===== config.mk =====
export PLATFORM = ihp-sg13g2
export DESIGN_NAME = alu_sequencer
export DESIGN_NICKNAME = d
export VERILOG_FILES = /design/src/rtl/alu_pkg.sv /design/src/rtl/cmd_fifo.sv /design/src/rtl/alu_sequencer.sv
export SDC_FILE = /design/constraint.sdc
export NUM_CORES = 1
export LEC_CHECK = 0
export ABC_AREA = 1
export BUFFER_PORTS_ARGS = -buffer_cell sg13g2_buf_2
export CORE_ASPECT_RATIO = 1.4
export CORE_MARGIN = 30
export CORE_UTILIZATION = 40
export DETAILED_ROUTE_END_ITERATION = 8
export SETUP_SLACK_MARGIN = 0.4
export SYNTH_ARGS = -nofsm -noshare
export SYNTH_HDL_FRONTEND = slang
export SYNTH_HIERARCHICAL = 1
export SYNTH_SLANG_ARGS = --single-unit

===== constraint.sdc =====
create_clock -name clk -period 2.88 [get_ports clk]
set_input_delay 0.432 -clock clk [delete_from_list [all_inputs] [get_ports clk]]
set_output_delay 0.432 -clock clk [all_outputs]
set_load 0.1 [all_outputs]

===== src/rtl/alu_pkg.sv =====
// Shared constants for the ALU sequencer: op codes, error codes and FSM state encoding.
package alu_pkg;

    localparam logic [3:0] OP_ADD    = 4'd0;
    localparam logic [3:0] OP_SUB    = 4'd1;
    localparam logic [3:0] OP_MUL    = 4'd2;
    localparam logic [3:0] OP_DIV    = 4'd3;
    localparam logic [3:0] OP_MOD    = 4'd4;
    localparam logic [3:0] OP_AND    = 4'd5;
    localparam logic [3:0] OP_OR     = 4'd6;
    localparam logic [3:0] OP_NAND   = 4'd7;
    localparam logic [3:0] OP_NOR    = 4'd8;
    localparam logic [3:0] OP_XOR    = 4'd9;
    localparam logic [3:0] OP_XNOR   = 4'd10;
    localparam logic [3:0] OP_NOT    = 4'd11;
    localparam logic [3:0] OP_PRESET = 4'd12;
    localparam logic [3:0] OP_CLEAR  = 4'd13;
    localparam logic [3:0] OP_NOP    = 4'd14;
    localparam logic [3:0] OP_RSVD   = 4'd15;

    localparam logic [1:0] ERR_NONE  = 2'b00;
    localparam logic [1:0] ERR_OVF   = 2'b01;
    localparam logic [1:0] ERR_DIV0  = 2'b10;
    localparam logic [1:0] ERR_FAULT = 2'b11;

    typedef enum logic [1:0] {
        S_IDLE  = 2'd0,
        S_ISSUE = 2'd1,
        S_WAIT  = 2'd2,
        S_WB    = 2'd3
    } state_t;

    // Ops 12..15 are resolved locally and never reach the ALU.
    function automatic logic is_bypass(input logic [3:0] op);
        return op >= OP_PRESET;
    endfunction

    // Overflow only has meaning for add/sub; other ops drop that bit.
    function automatic logic [1:0] mask_err(input logic [3:0] op, input logic [1:0] err);
        return {err[1], err[0] & ((op == OP_ADD) || (op == OP_SUB))};
    endfunction

endpackage


===== src/rtl/cmd_fifo.sv =====
// Command FIFO: power-of-two depth, count-based full/empty, head visible combinationally.
module cmd_fifo #(
    parameter int DEPTH = 4,
    parameter int WIDTH = 20
) (
    input  logic             clk,
    input  logic             rst_n,
    input  logic             push,
    input  logic [WIDTH-1:0] push_data,
    input  logic             pop,
    output logic [WIDTH-1:0] head,
    output logic             full,
    output logic             empty
);
    localparam int AW = $clog2(DEPTH);

    logic [WIDTH-1:0] mem [DEPTH];
    logic [AW-1:0]    wr_ptr;
    logic [AW-1:0]    rd_ptr;
    logic [AW:0]      count;
    logic             push_ok;
    logic             pop_ok;

    assign full    = (count == (AW + 1)'(DEPTH));
    assign empty   = (count == '0);
    assign push_ok = push & ~full;
    assign pop_ok  = pop & ~empty;
    assign head    = mem[rd_ptr];

    always_ff @(posedge clk) begin
        if (push_ok) mem[wr_ptr] <= push_data;
    end

    always_ff @(posedge clk or negedge rst_n) begin
        if (!rst_n) begin
            wr_ptr <= '0;
            rd_ptr <= '0;
            count  <= '0;
        end else begin
            if (push_ok) wr_ptr <= wr_ptr + AW'(1);
            if (pop_ok)  rd_ptr <= rd_ptr + AW'(1);
            case ({push_ok, pop_ok})
                2'b10:   count <= count + (AW + 1)'(1);
                2'b01:   count <= count - (AW + 1)'(1);
                default: count <= count;
            endcase
        end
    end

endmodule


===== src/rtl/alu_sequencer.sv =====
// Queues ALU commands, issues them one at a time to a shared ALU and folds results
// into an accumulator with sticky error tracking and a per-command response pulse.
module alu_sequencer
    import alu_pkg::*;
#(
    parameter int FIFO_DEPTH = 4,
    parameter int TIMEOUT    = 64
) (
    input  logic        clk,
    input  logic        rst_n,
    input  logic        cmd_valid,
    output logic        cmd_ready,
    input  logic [3:0]  cmd_op,
    input  logic [15:0] cmd_data,
    output logic        alu_start,
    output logic [3:0]  alu_op,
    output logic [15:0] alu_a,
    output logic [15:0] alu_b,
    input  logic        alu_done,
    input  logic [31:0] alu_result,
    input  logic [1:0]  alu_err,
    output logic        rsp_valid,
    output logic [31:0] rsp_result,
    output logic [1:0]  rsp_err,
    output logic [31:0] acc,
    output logic [1:0]  err_sticky,
    output logic        busy,
    output state_t      fsm_state
);
    localparam int             TW      = $clog2(TIMEOUT + 1);
    localparam logic [TW-1:0]  TO_LAST = TW'(TIMEOUT - 1);

    // Handshake: a command transfers on a rising edge where cmd_valid and cmd_ready are both
    // high; cmd_ready depends only on FIFO fullness, never on cmd_valid. rsp_valid is a
    // one-cycle pulse with no back-pressure.
    state_t        state;
    state_t        state_nxt;
    logic          ready_en;
    logic          push;
    logic          pop;
    logic          full;
    logic          empty;
    logic [19:0]   head;
    logic [3:0]    head_op;
    logic [15:0]   head_data;
    logic [3:0]    cur_op;
    logic [15:0]   cur_data;
    logic [31:0]   res_q;
    logic [1:0]    err_q;
    logic [TW-1:0] tmo_cnt;

    assign head_op   = head[19:16];
    assign head_data = head[15:0];
    assign cmd_ready = ready_en & ~full;
    assign push      = cmd_valid & cmd_ready;
    assign pop       = (state == S_ISSUE);

    cmd_fifo #(.DEPTH(FIFO_DEPTH), .WIDTH(20)) u_fifo (
        .clk       (clk),
        .rst_n     (rst_n),
        .push      (push),
        .push_data ({cmd_op, cmd_data}),
        .pop       (pop),
        .head      (head),
        .full      (full),
        .empty     (empty)
    );

    always_ff @(posedge clk or negedge rst_n) begin
        if (!rst_n) state <= S_IDLE;
        else        state <= state_nxt;
    end

    // WB chains straight into ISSUE when work is queued, giving a 3-cycle command loop.
    always_comb begin
        state_nxt = state;
        case (state)
            S_IDLE:  if (!empty) state_nxt = S_ISSUE;
            S_ISSUE: state_nxt = is_bypass(head_op) ? S_WB : S_WAIT;
            S_WAIT:  if (alu_done || (tmo_cnt == TO_LAST)) state_nxt = S_WB;
            S_WB:    state_nxt = empty ? S_IDLE : S_ISSUE;
            default: state_nxt = S_IDLE;
        endcase
    end

    always_ff @(posedge clk or negedge rst_n) begin
        if (!rst_n) begin
            ready_en   <= 1'b0;
            cur_op     <= '0;
            cur_data   <= '0;
            res_q      <= '0;
            err_q      <= ERR_NONE;
            tmo_cnt    <= '0;
            acc        <= '0;
            err_sticky <= '0;
        end else begin
            ready_en <= 1'b1;
            case (state)
                S_ISSUE: begin
                    cur_op   <= head_op;
                    cur_data <= head_data;
                    tmo_cnt  <= '0;
                    case (head_op)
                        OP_PRESET: begin res_q <= '1;  err_q <= ERR_NONE;  end
                        OP_CLEAR:  begin res_q <= '0;  err_q <= ERR_NONE;  end
                        OP_NOP:    begin res_q <= acc; err_q <= ERR_NONE;  end
                        OP_RSVD:   begin res_q <= acc; err_q <= ERR_FAULT; end
                        default: ;
                    endcase
                end
                S_WAIT: begin
                    tmo_cnt <= tmo_cnt + TW'(1);
                    if (alu_done) begin
                        res_q <= alu_result;
                        err_q <= mask_err(cur_op, alu_err);
                    end else if (tmo_cnt == TO_LAST) begin
                        res_q <= acc;
                        err_q <= ERR_FAULT;
                    end
                end
                S_WB: begin
                    if (err_q == ERR_NONE) acc <= res_q;
                    err_sticky <= err_sticky | err_q;
                end
                default: ;
            endcase
        end
    end

    // During ISSUE the request comes straight from the FIFO head; afterwards the latched
    // copy keeps it stable for the whole WAIT. acc cannot change before WB.
    assign alu_start  = (state == S_ISSUE) && !is_bypass(head_op);
    assign alu_op     = (state == S_ISSUE) ? head_op   : cur_op;
    assign alu_a      = (state == S_ISSUE) ? head_data : cur_data;
    assign alu_b      = acc[15:0];
    assign rsp_valid  = (state == S_WB);
    assign rsp_result = res_q;
    assign rsp_err    = err_q;
    assign busy       = (state != S_IDLE) | ~empty;
    assign fsm_state  = state;

endmodule


==> reports/results.tsv, run 1 <==
stage	metric	value	unit
run_status	status	complete, but fails checks	
run_status	failing checks	max-fanout violations	
clock_tree	later-pin clock latency in the skew report	0.37	ns
floorplan	Chip Width	234	um
layout	n_diodes	0	
grt	All-Layer GR Usage	0.0653	
routing	vias	7629	
routing	first drt pass iteration count	4	
clock_tree	total setup buffers inserted after CTS	0	
logic_synthesis	Synth Register Bits	185	
worst_setup_path	crit path kind	reg -> out	
floorplan	core footprint	42000	um2
routing	WL/cell	25.2	um
logic_synthesis	synthesized cell area	17000	um2
layout	fin area	20400	um2
layout	Layout area overhead	19.5	%
clock_tree	CTS tree	built	
routing	via-per-instance ratio	5.45	
floorplan	# Taps	0	
placement	dpl hpwl	28.3	mm
logic_synthesis	Yosys cell types	28	
clock_tree	total CTS buffers	49	
floorplan	Rows	64	
floorplan	Die Ht	304	um
logic_synthesis	yosys warns	4	
worst_setup_path	Critical Path AT	1.85	ns
sta	RSZ-0062 raised after global routing	no	
grt	initial antenna violation count	0	
sta	count of final max-slew check failures	0	
clock_tree	Hold-fix buffers, CTS	0	
clock_tree	Clock transition at path regs	0.03	ns
grt	via count of the first global-routing pass	7943	
power	P per Cell Area	728	nW/um2
power	Leakage Power	1470	nW
routing	initial DRC count	284	
sta	Tcrit/Tclk final	0.794	
routing	ANT nets after route	0	
grt	grt ovf	0	
worst_setup_path	CP max FO	8	
worst_setup_path	Worst Setup End Kind	output pin	
run	Max-cap violations	0	
sta	final setup fails	0	
sta	Tightest Pin Transition	0.302	ns
sta	max-fanout violation count	1	
floorplan	Initial Utilization	0.405	
logic_synthesis	syn avg cell area	15.8	um2
layout	post-layout net count	1452	
power	peak supply drop	0.0160	V
layout	share of layout cells above drive strength 1	0.242	
routing	drt total wl	35.2	mm
sta	Fin. Hold Viols	0	
clock_tree	H-tree Lvls	5	
grt	largest net degree at the start of global routing	17	
sta	max_slew headroom	0.880	
logic_synthesis	Post-Syn Instances	1076	
floorplan	die area	71300	um2
worst_setup_path	reg2reg setup slack	0.95	ns
clock_tree	clock root buffer	buf_8	
clock_tree	maximum buffer depth of the clock tree	3	
floorplan	Top-Level Pins	168	
placement	GP Congestion	0.588	
clock_tree	cts repair resizes	0	
routing	drt drc	0	
placement	Port-buffer cells	167	
logic_synthesis	register area share after synthesis	0.532	
sta	Max Clock Freq	437	MHz
min_path	Tightest Hold Check Type	reg -> reg	
worst_setup_path	WP data required	2.45	ns
sta	min Tclk post-route	2.29	ns
placement	Area after DPL	18800	um2
grt	first-pass GRT wire length	53.9	mm
clock_tree	clk sink count	185	
sta	setup_tns	0	ns
sta	Worst Skew	0.0116	ns
worst_setup_path	CP Launch Type	flip-flop	
-- per-layer routing --
layer | track usage | vias up | wire (um)
Metal1 | - | 4130 | -
Metal2 | 0.155 | 3409 | 18300
Metal3 | 0.109 | 90 | 16300
Metal4 | 0.000545 | 0 | 560
Metal5 | 0 | - | 0
-- cells in the final DEF (no fill, tap or decap) --
cell	count
dfrbpq_1	185
xnor2_1	4
a21oi_1	119
inv_2	4
a21o_1	2
nand2_1	212
o21ai_1	83
a22oi_1	20
buf_1	104
nor2b_1	5
nor2_1	71
and3_1	1
mux2_1	18
nor3_1	33
nand2_2	106
inv_1	108
inv_8	1
buf_16	16
nand3_1	11
a21oi_2	2
tiehi	81
nor2b_2	1
buf_8	33
buf_2	166
and2_1	2
nor2_2	6
inv_4	2
nand4_1	2
buf_4	1
-- logic make-up (layout without fill, tap and decap cells) --
kind of cell	count (synthesis)	in the layout	share of synthesized area
DFF	185	185	0.532
xor gates and xnor gates	4	4	0.00341
AOI/OAI and AO/OA	226	226	0.124
other	2	81	0.000852
and+or+nand+nor	450	450	0.222
buffers and inverters	191	435	0.0988
muxes	18	18	0.0192
-- Yosys cell counts (all sizes together) --
| master | instances | area share |
|---|---|---|
| nor2b | 6 | 0.0034 |
| a22oi | 20 | 0.013 |
| nand4 | 2 | 0.0013 |
| tiehi | 2 | 0.00085 |
| buf | 83 | 0.062 |
| and3 | 1 | 0.00075 |
| mux2 | 18 | 0.019 |
| o21ai | 83 | 0.044 |
| xnor2 | 4 | 0.0034 |
| a21oi | 121 | 0.065 |
| and2 | 2 | 0.0011 |
| nand3 | 11 | 0.0059 |
| a21o | 2 | 0.0015 |
| dfrbpq | 185 | 0.53 |
| inv | 108 | 0.036 |
| nor2 | 77 | 0.034 |
| nor3 | 33 | 0.018 |
| nand2 | 318 | 0.16 |
-- path summary, 6_finish.rpt --
check | startpoint | end | cells past startpoint
worst min register to register | tmo_cnt[4] | tmo_cnt[4] | 1
worst max-delay path | u_fifo/rd_ptr[0] | alu_a[13] | 8
min in group asynchronous | rst_n | rsp_result[6] | 1
worst min-delay path | tmo_cnt[4] | tmo_cnt[4] | 1
max in group asynchronous | rst_n | cur_data[9] | 4
worst max register to register | u_fifo/rd_ptr[1] | rsp_result[28] | 14
-- critical path, cell delays in order (launching register included) --
cell	delay, ns
dfrbpq_1	0.22
buf_1	0.17
buf_1	0.17
buf_1	0.18
buf_1	0.19
a21oi_1	0.10
a22oi_1	0.09
mux2_1	0.13
buf_2	0.22
-- where the power goes --
group	switching [mW]	internal, mW	total (mW)
registers	0.544	5.20	5.75
clock network	0.800	1.66	2.46
logic	5.01	1.60	6.61
-- through the flow --
stage / cells / power (mW) / setup WS [ns] / hold WS [ns] / util
finish: 1399 / 14.8 / 0.594 / 0.282 / 0.484
global route: 1399 / 15.6 / 0.409 / 0.274 / 0.484
CTS: 1399 / 14.9 / 0.551 / 0.268 / 0.484
detailed placement: 1343 / 12.4 / 0.949 / 0.275 / 0.448
global placement: 1343 / 12.4 / 0.976 / 0.273 / 0.448
floorplan: 1155 / 11.1 / 0.751 / 0.259 / -
-- state kept, by name (all words and copies together) (netlist names) --
name,count
cur_op,4
cur_data,16
acc,32
u_fifo/mem,80
u_fifo/count,3
fsm_state,2
u_fifo/rd_ptr,2
u_fifo/wr_ptr,2
rsp_result,32
rsp_err,2
tmo_cnt,7
err_sticky,2
ready_en,1
-- cell type report --
| cell class | instances | area, um2 |
|---|---|---|
| multi-input cells | 698 | 6270 |
| repair buffers | 271 | 2280 |
| clock inverters | 7 | 38.1 |
| fillers | 2516 | 21700 |
| flip-flops and latches | 185 | 9060 |
| clock buffers | 49 | 1500 |
| tie cells | 81 | 588 |
| inverters | 108 | 619 |
Power figures use the tool's default switching activity.
==> inputs of run 2 (changes only) <==
- clock period: 2.88 -> 1.9 ns (I/O delays scaled with it)
==> reports/results.tsv, run 2 (synthesis results as in run 1) <==
stage	metric	value	unit	change
run_status	status	complete, but fails checks		unchanged
run_status	failing checks	max-fanout violations		unchanged
floorplan	die area	71300	um2	unchanged
worst_setup_path	critical path's top delay family	buffers and inverters		unchanged
min_path	Tightest Hold Check Type	in -> reg		was reg -> reg
sta	setup_tns	0	ns	unchanged
floorplan	Chip Width	234	um	unchanged
clock_tree	Clock transition at path regs	0.03	ns	about the same
layout	Top reg by flops	u_fifo/mem		unchanged
layout	n_diodes	0		unchanged
routing	first drt pass iteration count	5		was 4
clock_tree	later-pin clock latency in the skew report	0.37	ns	about the same
worst_setup_path	reg2reg setup slack	0.28	ns	was 0.95 ns
sta	Tightest Pin Transition	0.246	ns	was 0.302 ns
clock_tree	H-tree Lvls	5		unchanged
run	Max-cap violations	0		unchanged
worst_setup_path	crit path cell chain	inv_4 > buf_16 > nand2_2 > a22oi_1 > buf_1 > inv_2 > a21oi_2 > buf_16		was buf_1 > buf_1 > buf_1 > buf_1 > a21oi_1 > a22oi_1 > mux2_1 > buf_2
grt	largest net degree at the start of global routing	17		unchanged
worst_setup_path	WP buf/inv	5		unchanged
layout	share of layout cells above drive strength 1	0.348		was 0.242
worst_setup_path	CP max FO	5		was 8
worst_setup_path	Worst Setup End Kind	output pin		unchanged
routing	initial DRC count	345		was 284
grt	initial antenna violation count	0		unchanged
floorplan	Rows	64		unchanged
grt	All-Layer GR Usage	0.0671		was 0.0653
sta	Max Clock Freq	619	MHz	
layout	Layout area overhead	35.0	%	was 19.5%
power	P per Cell Area	1130	nW/um2	was 728 nW/um2
sta	count of final max-slew check failures	0		unchanged
layout	commonest cells after routing, fill and taps aside	181 x nand2_1, 180 x dfrbpq_1, 166 x buf_2		was 212 x nand2_1, 185 x dfrbpq_1, 166 x buf_2
placement	GP Congestion	0.586		was 0.588
clock_tree	CTS tree	built		unchanged
layout	max reg flops	80		unchanged
sta	max-fanout violation count	1		unchanged
floorplan	core footprint	42000	um2	unchanged
sta	Tcrit/Tclk final	0.851		
grt	first-pass GRT wire length	55.3	mm	was 53.9 mm
floorplan	Initial Utilization	0.405		unchanged
worst_setup_path	Critical Path AT	1.33	ns	was 1.85 ns
worst_setup_path	WP data required	1.62	ns	was 2.45 ns
clock_tree	clk sink count	185		unchanged
clock_tree	clock root buffer	buf_8		unchanged
floorplan	Die Ht	304	um	unchanged
worst_setup_path	max incr delay on CP	0.22	ns	about the same
clock_tree	Hold-fix buffers, CTS	0		unchanged
sta	worst hold slack	0.143	ns	was 0.282 ns
power	peak supply drop	0.0214	V	was 0.0160 V
placement	dpl hpwl	28.8	mm	was 28.3 mm
sta	final setup fails	0		unchanged
floorplan	Top-Level Pins	168		unchanged
sta	Worst Skew	0.00750	ns	was 0.0116 ns
layout	commonest non-fill, non-tap cell in the layout	nand2_1		unchanged
sta	RSZ-0062 raised after global routing	yes		was no
power	Leakage Power	1370	nW	was 1470 nW
grt	grt ovf	0		unchanged
routing	drt drc	0		unchanged
clock_tree	total CTS buffers	49		unchanged
placement	Port-buffer cells	167		unchanged
grt	via count of the first global-routing pass	8163		was 7943
worst_setup_path	Critical Path Most Common Cell	buf_16		was buf_1
layout	Fill cells	2316		was 2516
routing	WL/cell	25.5	um	was 25.2 um
sta	Fin. Hold Viols	0		unchanged
routing	drt total wl	37.9	mm	was 35.2 mm
sta	min Tclk post-route	1.62	ns	
sta	max_slew headroom	0.902		was 0.880
layout	post-layout net count	1539		was 1452
clock_tree	maximum buffer depth of the clock tree	3		unchanged
worst_setup_path	Crit-path slowest cell	dfrbpq_2		was dfrbpq_1
routing	ANT nets after route	0		unchanged
floorplan	# Taps	0		unchanged
worst_setup_path	crit path kind	reg -> out		unchanged
routing	vias	8113		was 7629
worst_setup_path	CP Launch Type	flip-flop		unchanged
routing	via-per-instance ratio	5.46		was 5.45
==> run 2: cell count changes in the layout (fill, tap and decap cells not counted), sizes merged <==
cell	previous run	this run
buf	320	408
==> run 2: layer usage <==
metal / track usage / routed length (um)
Metal3: 0.111 / 17200
Metal2: 0.162 / 20200
Metal5: 0 / 15
Metal4: 0.000242 / 489
==> run 2: power by group <==
| part | total [mW] | internal [mW] | switching (mW) |
|---|---|---|---|
| Combinational | 13.4 | 4.99 | 8.38 |
| Clock | 3.75 | 2.51 | 1.23 |
| Sequential | 8.80 | 7.90 | 0.896 |
| Total | 25.9 | 15.4 | 10.5 |
==> run 2: through the flow <==
step / utilization / worst slack [ns] / cells / total power, mW / instance area, um2
2_1_floorplan: - / 0.187 / 1155 / 17.1 / 17800
3_3_place_gp: 0.457 / 0.343 / 1360 / 19.2 / 19200
3_5_place_dp: 0.457 / 0.307 / 1360 / 19.4 / 19200
4_1_cts: 0.519 / 0.309 / 1449 / 24.6 / 21800
5_1_grt: 0.547 / 0.181 / 1487 / 27.0 / 23000
6_report: 0.547 / 0.283 / 1487 / 25.9 / 23000
==> run 2: timing repair <==
action | CTS | global route
resized for setup | 124 | 141
setup buffers | 32 | 38
setup endpoints to repair | 62 | 115
pin swaps | 20 | 70
==> run 2: worst paths after layout <==
| kind | start | endpoint | cells past startpoint |
|---|---|---|---|
| setup / recovery | u_fifo/rd_ptr[0] | alu_op[1] | 8 |
| min in group asynchronous | rst_n | acc[3] | 1 |
| hold reg to reg | err_sticky[0] | err_sticky[0] | 1 |
| max in group asynchronous | rst_n | cur_data[3] | 3 |
| hold / removal | cmd_data[8] | u_fifo/mem[1][8] | 3 |
| setup reg to reg | u_fifo/rd_ptr[0] | rsp_err[0] | 19 |
==> run 2: worst register-to-register path: cells and delay by family (launching register included) <==
kind	cells	stage delay [ns]
buffers and inverters	11	0.80
AND/OR/NAND/NOR	6	0.30
flip-flops	1	0.22
AO/OA/AOI/OAI	2	0.19
==> run 2: final cells by class <==
| type | instances | area, um2 | area share |
|---|---|---|---|
| Tie cell | 81 | 588 | 0.0256 |
| Clock buffer | 50 | 1510 | 0.0657 |
| Sequential cell | 185 | 9070 | 0.395 |
| Timing Repair Buffer | 358 | 4460 | 0.194 |
| Inverter | 108 | 635 | 0.0276 |
| Multi-Input combinational cell | 698 | 6690 | 0.291 |
| Clock inverter | 7 | 38.1 | 0.00166 |
==> inputs of run 3 (changes only) <==
- CTS_CLUSTER_SIZE: unset -> 7
- GPL_TIMING_DRIVEN: unset -> 0
- clock period: 1.9 -> 1.8 ns (I/O delays scaled with it)
==> reports/results.tsv, run 3 (synthesis results as in run 1) <==
stage	metric	value	unit	change
routing	Metal3 wire len	18.7	mm	was 17.2 mm
sta	Setup WS post-layout	0.186	ns	was 0.283 ns
grt	first-pass GRT wire length	64.5	mm	was 55.3 mm
layout	post-layout net count	1577		was 1539
sta	count of final max-slew check failures	0		unchanged
worst_setup_path	CP Launch Type	flip-flop		unchanged
grt	initial antenna violation count	0		unchanged
clock_tree	later-pin clock latency in the skew report	0.38	ns	was 0.37 ns
floorplan	Die Ht	304	um	unchanged
sta	Tightest Pin Transition	0.326	ns	was 0.246 ns
run_status	failing checks	max-fanout violations		unchanged
routing	drt drc	0		unchanged
worst_setup_path	CP max FO	8		was 5
placement	dpl hpwl	33.6	mm	was 28.8 mm
worst_setup_path	WP data required	1.53	ns	was 1.62 ns
layout	share of layout cells above drive strength 1	0.362		was 0.348
floorplan	Chip Width	234	um	unchanged
layout	fin area	24100	um2	was 23000 um2
sta	Fin. Hold Viols	0		unchanged
layout	commonest non-fill, non-tap cell in the layout	nand2_1		unchanged
routing	drt total wl	44.7	mm	was 37.9 mm
clock_tree	total CTS buffers	49		unchanged
routing	via-per-instance ratio	5.65		was 5.46
grt	All-Layer GR Usage	0.0810		was 0.0671
power	Leakage Power	1330	nW	was 1370 nW
placement	GP Congestion	0.593		was 0.586
power	Overall Power	28.7	mW	was 25.9 mW
worst_setup_path	Worst Setup End Kind	output pin		unchanged
routing	Metal2 WL	24.0	mm	was 20.2 mm
grt	grt ovf	0		unchanged
sta	Tcrit/Tclk final	0.897		
power	P per Cell Area	1190	nW/um2	was 1130 nW/um2
grt	via count of the first global-routing pass	8480		was 8163
run_status	status	complete, but fails checks		unchanged
layout	Fill cells	2226		was 2316
routing	initial DRC count	500		was 345
layout	Top reg by flops	u_fifo/mem		unchanged
floorplan	core footprint	42000	um2	unchanged
layout	commonest cells after routing, fill and taps aside	192 x nand2_1, 179 x dfrbpq_1, 167 x buf_2		was 181 x nand2_1, 180 x dfrbpq_1, 166 x buf_2
routing	Metal4 WL post-DR	1.97	mm	was 489 um
floorplan	die area	71300	um2	unchanged
placement	dpl ws	-0.197	ns	was 0.307 ns
clock_tree	H-tree Lvls	5		unchanged
floorplan	# Taps	0		unchanged
sta	max-fanout violation count	1		unchanged
floorplan	Initial Utilization	0.405		unchanged
routing	Top Metal Used	Metal5		unchanged
sta	RSZ-0062 raised after global routing	yes		unchanged
layout	n_diodes	0		unchanged
floorplan	Rows	64		unchanged
layout	Layout area overhead	41.6	%	was 35.0%
sta	max_slew headroom	0.870		was 0.902
clock_tree	CTS tree	built		unchanged
worst_setup_path	Critical Path AT	1.34	ns	was 1.33 ns
placement	Area after DPL	19900	um2	was 19200 um2
sta	Max Clock Freq	619	MHz	
sta	Worst Skew	0.00705	ns	was 0.00750 ns
routing	WL/cell	29.3	um	was 25.5 um
placement	Port-buffer cells	167		unchanged
power	peak supply drop	0.0163	V	was 0.0214 V
routing	vias	8607		was 8113
clock_tree	Clock transition at path regs	0.03	ns	about the same
clock_tree	maximum buffer depth of the clock tree	3		unchanged
min_path	Tightest Hold Check Type	in -> reg		unchanged
routing	ANT nets after route	0		unchanged
sta	final setup fails	0		unchanged
floorplan	Top-Level Pins	168		unchanged
run	Max-cap violations	0		unchanged
routing	first drt pass iteration count	4		was 5
clock_tree	clk sink count	185		unchanged
worst_setup_path	crit path kind	reg -> out		unchanged
clock_tree	clock root buffer	buf_8		unchanged
sta	min Tclk post-route	1.61	ns	
grt	largest net degree at the start of global routing	17		unchanged
layout	max reg flops	80		unchanged
run 3: changes by cell type in the layout (fill, tap and decap cells not counted), moves of 2 or more:
| cell | previous run | this run |
|---|---|---|
| mux2_2 | 12 | 10 |
| a21oi_1 | 68 | 79 |
| inv_2 | 7 | 13 |
| buf_1 | 119 | 106 |
| inv_4 | 4 | 2 |
| a21oi_2 | 53 | 42 |
| buf_8 | 74 | 102 |
| nand2_2 | 137 | 126 |
| buf_16 | 37 | 47 |
| inv_1 | 103 | 98 |
| buf_4 | 12 | 23 |
| nand2_1 | 181 | 192 |
| mux2_1 | 6 | 8 |
run 3: critical path, cell delays in order, from the launching register on:
cell and delay, ns:
dfrbpq_1 0.23, inv_2 0.07, buf_2 0.10, buf_8 0.09, a21oi_1 0.08, a22oi_1 0.11
mux2_2 0.18, buf_16 0.10
run 3: timing repair:
item,4_1_cts,5_1_grt
pin swaps,60,48
setup buffers,41,26
hold buffers,0,0
gates resized for setup,221,77
endpoints found under the setup margin,119,166
run 3: stage by stage:
stage | TNS, ns | util | std cells | hold slack [ns]
finish | 0 | 0.574 | 1524 | 0.130
global route | 0 | 0.574 | 1524 | 0.105
CTS | 0 | 0.557 | 1498 | 0.106
detailed placement | -4.77 | 0.473 | 1401 | 0.274
global placement | -11.24 | 0.460 | 1322 | 0.271
floorplan | 0 | - | 1155 | 0.259
run 3: routing by layer:
| metal | vias up | track usage |
|---|---|---|
| Metal4 | 4 | 0.00339 |
| Metal3 | 225 | 0.121 |
| Metal2 | 3986 | 0.209 |
| Metal1 | 4392 | - |
| Metal5 | - | 0 |
run 3: report_power, final:
part	switching, mW	total (mW)	internal [mW]
combinational	9.40	15.6	6.16
clock	1.33	3.98	2.65
sequential	0.828	9.17	8.34
total	11.6	28.7	17.1
run 3: path summary, 6_finish.rpt:
path / to / start / depth (start not counted) / slack (ns)
min reg2reg: err_sticky[1] / err_sticky[1] / 1 / 0.29
min: u_fifo/mem[1][11] / cmd_data[11] / 3 / 0.13
min in group asynchronous: rsp_result[11] / rst_n / 3 / 0.49
max: alu_a[9] / u_fifo/rd_ptr[1] / 7 / 0.19
max reg2reg: rsp_result[25] / u_fifo/rd_ptr[1] / 16 / 0.26
max in group asynchronous: acc[24] / rst_n / 5 / 0.70
run 3: cell type report:
cell class,instances,area [um2],share of cell area
Inverter,108,664,0.0275
Tie cell,81,588,0.0244
Multi-Input combinational cell,698,6590,0.273
Buffer,83,1540,0.0640
Clock buffer,49,1500,0.0624
Sequential cell,185,9070,0.376
Clock inverter,7,38.1,0.00158
Timing Repair Buffer,313,4110,0.170
